==> src/rtl/mips_pkg.sv <==
// Shared MIPS pipeline definitions: MEM-stage state encoding, datapath constants and
// the MEM/WB bubble control pattern.
package mips_pkg;

  localparam int DATA_W     = 32;
  localparam int REG_ADDR_W = 5;

  typedef enum logic [1:0] {
    IDLE   = 2'd0,
    ACCESS = 2'd1,
    DONE   = 2'd2
  } mem_state_t;

  typedef struct packed {
    logic memtoreg;
    logic regwrite;
  } wb_ctrl_t;

  // Control bits loaded into MEM/WB while the stage is stalled.
  localparam wb_ctrl_t MEMWB_BUBBLE = '{memtoreg: 1'b0, regwrite: 1'b0};

  function automatic logic word_misaligned(input logic [1:0] addr_lo);
    return addr_lo != 2'b00;
  endfunction

endpackage

==> src/rtl/mem_wb_reg.sv <==
// MEM/WB pipeline register. A bubble clears the write-back controls and holds the data
// fields; otherwise a load captures the next values.
module mem_wb_reg #(
  parameter int DATA_W = mips_pkg::DATA_W
) (
  input  logic                            clk,
  input  logic                            rst,
  input  logic                            load,
  input  logic                            bubble,
  input  logic                            memtoreg_next,
  input  logic                            regwrite_next,
  input  logic [DATA_W-1:0]               readdata_next,
  input  logic [DATA_W-1:0]               result_next,
  input  logic [mips_pkg::REG_ADDR_W-1:0] r_next,
  output logic                            wb_memtoreg,
  output logic                            wb_regwrite,
  output logic [DATA_W-1:0]               wb_readdata,
  output logic [DATA_W-1:0]               wb_result,
  output logic [mips_pkg::REG_ADDR_W-1:0] wb_r
);
  import mips_pkg::*;

  always_ff @(posedge clk or negedge rst) begin
    if (!rst) begin
      wb_memtoreg <= 1'b0;
      wb_regwrite <= 1'b0;
      wb_readdata <= '0;
      wb_result   <= '0;
      wb_r        <= '0;
    end else if (bubble) begin
      wb_memtoreg <= MEMWB_BUBBLE.memtoreg;
      wb_regwrite <= MEMWB_BUBBLE.regwrite;
    end else if (load) begin
      wb_memtoreg <= memtoreg_next;
      wb_regwrite <= regwrite_next;
      wb_readdata <= readdata_next;
      wb_result   <= result_next;
      wb_r        <= r_next;
    end
  end

endmodule

==> src/rtl/mem_stage.sv <==
// Pipeline MEM stage: issues loads/stores over a req/ack handshake, stalls upstream while
// an access is outstanding and feeds MEM/WB. Optional feature macro: MEM_ALIGN_CHECK_EN.
module mem_stage #(
  parameter int DATA_W      = mips_pkg::DATA_W,
  parameter int ADDR_W      = 32,
  parameter int ACK_TIMEOUT = 255
) (
  input  logic                            clk,
  input  logic                            rst,
  input  logic                            ex_memwrite,
  input  logic                            ex_memread,
  input  logic                            ex_memtoreg,
  input  logic                            ex_regwrite,
  input  logic [DATA_W-1:0]               ex_result,
  input  logic [DATA_W-1:0]               ex_data,
  input  logic [mips_pkg::REG_ADDR_W-1:0] ex_r,
  output logic                            dmem_req,
  output logic                            dmem_we,
  output logic [ADDR_W-1:0]               dmem_addr,
  output logic [DATA_W-1:0]               dmem_wdata,
  input  logic [DATA_W-1:0]               dmem_rdata,
  input  logic                            dmem_ack,
  output logic                            mem_stall,
  output logic                            wb_memtoreg,
  output logic                            wb_regwrite,
  output logic [DATA_W-1:0]               wb_readdata,
  output logic [DATA_W-1:0]               wb_result,
  output logic [mips_pkg::REG_ADDR_W-1:0] wb_r,
  output logic                            err_timeout
`ifdef MEM_ALIGN_CHECK_EN
  ,
  output logic                            misalign_err
`endif
);
  import mips_pkg::*;

  localparam int CNT_W = $clog2(ACK_TIMEOUT + 1);
  localparam logic [CNT_W-1:0] CNT_LAST = CNT_W'(ACK_TIMEOUT - 1);

  mem_state_t        state_reg;
  logic [CNT_W-1:0]  cnt_reg;
  logic [DATA_W-1:0] hold_reg;

  logic              memop;
  logic              misaligned;
  logic              regwrite_next;
  logic [DATA_W-1:0] readdata_next;

  assign memop = ex_memread | ex_memwrite;

`ifdef MEM_ALIGN_CHECK_EN
  assign misaligned    = memop & word_misaligned(ex_result[1:0]);
  // misalign_err is high only in the DONE cycle of the offending instruction.
  assign regwrite_next = ex_regwrite & ~misalign_err;
`else
  assign misaligned    = 1'b0;
  assign regwrite_next = ex_regwrite;
`endif

  assign readdata_next = (state_reg == DONE) ? hold_reg : '0;

  always_comb begin
    mem_stall = 1'b0;
    if (state_reg == ACCESS)
      mem_stall = 1'b1;
    else if (state_reg == IDLE && memop)
      mem_stall = 1'b1;
  end

  always_ff @(posedge clk or negedge rst) begin
    if (!rst) begin
      state_reg   <= IDLE;
      cnt_reg     <= '0;
      hold_reg    <= '0;
      dmem_req    <= 1'b0;
      dmem_we     <= 1'b0;
      dmem_addr   <= '0;
      dmem_wdata  <= '0;
      err_timeout <= 1'b0;
`ifdef MEM_ALIGN_CHECK_EN
      misalign_err <= 1'b0;
`endif
    end else begin
`ifdef MEM_ALIGN_CHECK_EN
      misalign_err <= 1'b0;
`endif
      case (state_reg)
        IDLE: begin
          if (misaligned) begin
            hold_reg  <= '0;
            state_reg <= DONE;
`ifdef MEM_ALIGN_CHECK_EN
            misalign_err <= 1'b1;
`endif
          end else if (memop) begin
            // A write takes priority when both memread and memwrite are set.
            dmem_req   <= 1'b1;
            dmem_we    <= ex_memwrite;
            dmem_addr  <= ex_result[ADDR_W-1:0];
            dmem_wdata <= ex_data;
            cnt_reg    <= '0;
            hold_reg   <= '0;
            state_reg  <= ACCESS;
          end
        end
        ACCESS: begin
          if (dmem_ack) begin
            dmem_req  <= 1'b0;
            if (!dmem_we)
              hold_reg <= dmem_rdata;
            state_reg <= DONE;
          end else if (cnt_reg == CNT_LAST) begin
            dmem_req    <= 1'b0;
            err_timeout <= 1'b1;
            hold_reg    <= '0;
            state_reg   <= DONE;
          end else begin
            cnt_reg <= cnt_reg + CNT_W'(1);
          end
        end
        DONE: begin
          state_reg <= IDLE;
        end
        default: begin
          dmem_req  <= 1'b0;
          state_reg <= IDLE;
        end
      endcase
    end
  end

  mem_wb_reg #(
    .DATA_W (DATA_W)
  ) u_mem_wb_reg (
    .clk           (clk),
    .rst           (rst),
    .load          (~mem_stall),
    .bubble        (mem_stall),
    .memtoreg_next (ex_memtoreg),
    .regwrite_next (regwrite_next),
    .readdata_next (readdata_next),
    .result_next   (ex_result),
    .r_next        (ex_r),
    .wb_memtoreg   (wb_memtoreg),
    .wb_regwrite   (wb_regwrite),
    .wb_readdata   (wb_readdata),
    .wb_result     (wb_result),
    .wb_r          (wb_r)
  );

endmodule

==> config.mk <==
export PLATFORM = ihp-sg13g2
export DESIGN_NAME = mem_stage
export DESIGN_NICKNAME = d
export VERILOG_FILES = /design/src/rtl/mips_pkg.sv /design/src/rtl/mem_wb_reg.sv /design/src/rtl/mem_stage.sv
export SDC_FILE = /design/constraint.sdc
export NUM_CORES = 1
export LEC_CHECK = 0
export ABC_AREA = 1
export BUFFER_PORTS_ARGS = -buffer_cell sg13g2_buf_2
export CORE_MARGIN = 25
export CORE_UTILIZATION = 35
export CTS_BUF_LIST = sg13g2_buf_4
export DETAILED_ROUTE_END_ITERATION = 6
export PLACE_DENSITY = 0.69
export SYNTH_ARGS = -nofsm -noshare
export SYNTH_HDL_FRONTEND = slang
export SYNTH_SLANG_ARGS = --single-unit
==> constraint.sdc <==
create_clock -name clk -period 1.3 [get_ports clk]
set_input_delay 0.26 -clock clk [delete_from_list [all_inputs] [get_ports clk]]
set_output_delay 0.26 -clock clk [all_outputs]
set_load 0.005 [all_outputs]
# [Yosys cells after proc, flatten, opt, wreduce, memory -nomap -nowiden]
# Cells that the tools add are included.
# Widths: inputs -> output; s select.
[op_classes] addsub=1 eq_ne=8 n_mux=22 n_bitwise=3 n_reduce_logical=9
[op_table] operator="$mux 32" count=5
[op_table] operator="$pmux 32 s2" count=1
[op_table] operator="$mux 8" count=3
[op_table] operator="$pmux 8 s2" count=1
[op_table] operator="$add 8x1->8 const B" count=1
[op_table] operator="$eq 8x8->1 const B" count=1
[op_table] operator="$reduce_and 4->1" count=2
[op_table] operator="$mux 1" count=7
[op_table] operator="$mux 2" count=3
[op_table] operator="$ne 2x2->1 const B" count=3
[op_table] operator="$reduce_and 3->1" count=2
[op_table] operator="$pmux 2 s2" count=1
[op_table] operator="$reduce_and 2->1" count=2
[op_table] operator="$ne 3x2->1 const B" count=1
[op_table] operator="$ne 3x3->1 const B" count=1
[op_table] operator="$pmux 1 s3" count=1
[op_table] operator="$eq 2x1->1 const B" count=1
[op_table] operator="$eq 2x2->1 const B" count=1
[op_table] operator="$logic_not 2->1" count=1
[op_table] operator="$not 1->1" count=2
[op_table] operator="$reduce_bool 2->1" count=1
[op_table] operator="$logic_and 1x1->1" count=1
[op_table] operator="$or 1x1->1" count=1
[totals] regBits=180 inputBits=108 output_inout_bits=139 wordCells=56

# [Logic depth before layout (Yosys ltp)]
[logic_depth] word_depth=5 depth_mapped=11

# [By module]
# Synthesis repeated with hierarchy kept, for this count alone.
[hier_totals] hier_cells=755 hier_area_um2=14660.4
[modules_own_cells] mod="mem_stage" n_inst=1 cells_each=445 area_each_um2=9164.5 seq_area_each_um2=5339.8
[modules_own_cells] mod="mem_wb_reg" n_inst=1 cells_each=310 area_each_um2=5495.8 seq_area_each_um2=3478.2

# [Worst setup path before layout]
# Ideal clock, no wire load.
[synth_timing] path_type="input -> register" start="input dmem_ack" end="register hold_reg[10]" setup_time_ns=0.119 arrival_time_ns=0.935 required_time_ns=1.181 setup_slack_ns=0.246 stages=10 n_path_buf=4 path_cell_list="nand3_1 > buf_8 > nor2b_1 > nor2b_2 > buf_4 > nand3_1 > buf_8 > buf_16 > nand2_2 > nand2_1"
[synth_between] elab_chain_len=2
[synth_rtl] item="start, declared" line_no="mem_stage.sv:22" text="input logic dmem_ack,"
[synth_rtl] item="$ne 3x3->1 (no source line), or another cell as far along"
[synth_rtl] item="$reduce_and 4->1 (no source line) or $pmux 32 s2 (tied branches)"
[synth_rtl] item="end signal, assigned" line_no="mem_stage.sv:110" text="hold_reg <= dmem_rdata;"
[synth_rtl] item="end, declared" line_no="mem_stage.sv:42" text="logic [DATA_W-1:0] hold_reg;"
# Several ways; a longest one is shown, not always the timed one.
# A chain may end at the register's enable or synchronous reset.

# [Worst setup path in the final report]
[layout_timing] start="register state_reg[0]" end="output mem_stall"
[layout_between] elab_chain_len=4
[layout_rtl] item="start, declared" line_no="mem_stage.sv:40" text="mem_state_t state_reg;"
[layout_rtl] item="start signal, assigned" line_no="mem_stage.sv:72" text="state_reg <= IDLE;"
[layout_rtl] item="start signal, assigned" line_no="mem_stage.sv:91" text="state_reg <= DONE;"
[layout_rtl] item="start signal, assigned" line_no="mem_stage.sv:103" text="state_reg <= ACCESS;"
[layout_rtl] item="$logic_not 2->1" line_no="mem_stage.sv:66" text="else if (state_reg == IDLE && memop)"
[layout_rtl] item="$logic_and 1x1->1" line_no="mem_stage.sv:66"
[layout_rtl] item="$mux 1" line_no="mem_stage.sv:66"
[layout_rtl] item="$mux 1 (*)" line_no="mem_stage.sv:64" text="if (state_reg == ACCESS)"
[layout_rtl] item="end, declared" line_no="mem_stage.sv:23" text="output logic mem_stall,"
# Mark *: on every way between the ends. The rest lies on a longest branch, timed or not.

==> flow_summary.json <==
{
  "ys_seq_area_share_pct": 63.5,
  "status": "finished, violations left",
  "ys_types": 22,
  "cap_violations": 0,
  "drive_gt1_share_pct": 34.2,
  "metal3_usage_pct": 12.6,
  "synth_area_leaders": "dfrbpq_1 (64%), nand2_1 (8.4%), o21ai_1 (6.7%)",
  "mappedNetlistNets": 840,
  "timing.final.ws_setup_ps": 57.8,
  "cp_max_fo": 3,
  "dpl.cell_count": 1064,
  "cp-start-kind": "register",
  "worstPathArrival_ps": 980,
  "setup_violations": 0,
  "num_vias": 6201,
  "fin_crit_sh_pct": 95.6,
  "overflow": 0,
  "hp-class": "in -> reg",
  "fin_util_pct": 45.6,
  "cts_num_sinks": 180,
  "grt_max_degree": 17,
  "p_leak_nw": 1430,
  "synth.top_cell.area_share_pct": 63.5,
  "max_freq_ghz": 0.805,
  "violations": "max-fanout violations",
  "diodes": 0,
  "synth_area_leader_cell": "dfrbpq_1",
  "die_h_um": 249,
  "final_nets": 1236,
  "tns_ps": 0,
  "cts_buffers": 49,
  "globalplace.congestion": 0.612,
  "finalHoldViolations": 0,
  "grt_usage_pct": 6.94,
  "syn_area_per_cell_sq_um": 19.0,
  "ant_nets": 0,
  "die_w_um": 249,
  "busiest_layer": "Metal2",
  "num_tap_cells": 0,
  "cp-end-kind": "output pin",
  "drcViolationCount": 0,
  "dp_hpwl_um": 27100,
  "routed_via_density": 5.45,
  "fp-row-count": 52,
  "synth.top_cells.by_count": "dfrbpq_1 (180), nand2_1 (161), o21ai_1 (102), inv_1 (71), mux2_1 (37)",
  "min_period_ps": 1240,
  "drv_slew": 0,
  "synth_cells": 732,
  "grt_pass1_wl_um": 48800,
  "synth_area_sq_um": 13900,
  "root_buffer": "buf_4",
  "synthFlopType": "dfrbpq_1",
  "cts_tree": "done",
  "die-area_sq_um": 62100,
  "finalPower_mw": 19.8,
  "synth-seq-cells": 180,
  "clk_pin_slew_ps": 50,
  "clock_skew_ps": 9.95,
  "gr-usage-metal4_pct": 0,
  "place_ws_ps": 7.18,
  "worst_pin_slew_ps": 254,
  "yosysMostFrequentCell": "dfrbpq_1",
  "ios": 247,
  "peakVddDrop_uv": 14800,
  "wl_per_cell_um": 29.5,
  "stdcell_count": 1138,
  "drtPass1Iterations": 4,
  "h-tree-depth": 5,
  "grt_antenna_before_repair": 0,
  "rsz0062_at_grt": "true",
  "drt-initial-drc-count": 261,
  "path_class": "reg -> out",
  "initial_core_util_pct": 35.5,
  "cp.required_ps": 1040,
  "insertion_delay_ps": 390,
  "use_metal2_pct": 15.3,
  "powerDensity_nw_per_um2": 1110,
  "grt_pass1_vias": 6723,
  "numPortBuffers": 246,
  "ys.warnings.count": 1,
  "drv_fanout": 1,
  "syn2layout_area_growth_pct": 28.4,
  "cts_max_path_buffers": 3,
  "core_sq_um": 39100,
  "routed_wl_um": 33600,
  "slew_headroom_pct": 89.9
}
## critical path: stages, from the launching register on
cell	delay [ps]
dfrbpq_2	220
inv_4	30
nor2_2	90
inv_4	40
nand2_2	60
buf_8	90
buf_8	60
## through the flow
stage          area, sq um  hold slack [ps]
2_1_floorplan        13900              271
3_3_place_gp         16800              274
3_5_place_dp         16900              279
4_1_cts              17700             7.76
5_1_grt              17800             9.62
6_report             17800             54.9
## where the power goes
group	switching, mW	total [mW]	internal (mW)
Clock	1.36	2.77	1.41
Sequential	0.745	11.2	10.4
Combinational	2.98	5.85	2.87
Total	5.09	19.8	14.7
## logic make-up after synthesis
group	after synthesis	share of synthesized area, %
muxes	37	4.84
DFF	180	63.5
AOI/OAI and AO/OA	106	6.95
buffers and inverters	122	7.21
and+or+nand+nor	287	17.5
## cell usage in the layout, fill, tap and decap left out, drive strengths merged
cell type / n
a21o: 1
a21oi: 3
buf: 439
dfrbpq: 180
dlygate4sd3: 2
inv: 87
mux2: 37
nand2: 193
nand2b: 3
nand3: 12
nand4: 32
nor2: 10
nor2b: 37
o21ai: 102
## cell type report
cell class                      instances  area (sq um)
Clock buffer                           49           711
Clock inverter                         12          65.3
Fill cell                            2316         21200
Inverter                               75           423
Multi-Input combinational cell        430          4080
Sequential cell                       180          8820
Timing Repair Buffer                  392          3730
## per-layer routing
layer | share of wire, % | wire [um]
Metal2 | 49 | 16400
Metal3 | 50 | 16900
Metal4 | 1.2 | 396
Metal5 | 0 | 0
## path summary, 6_finish.rpt
check / start / endpoint / slack, ps / depth (start not counted)
min reg2reg: err_timeout / err_timeout / 290 / 1
max in group asynchronous: rst / dmem_addr[19] / 650 / 4
max: state_reg[0] / mem_stall / 60 / 6
max reg2reg: state_reg[0] / cnt_reg[3] / 80 / 11
min in group asynchronous: rst / hold_reg[16] / 150 / 1
min: ex_data[8] / dmem_wdata[8] / 50 / 2
## what timing repair did
action                                  4_1_cts  5_1_grt
endpoints found under the setup margin        1       32
endpoints found under the hold margin         0        2
hold buffers                                  0        2
resized for setup                             7        9
setup buffers                                 9        4
pin swaps                                     4        2
Note: power is estimated with default switching activity, not from simulation.
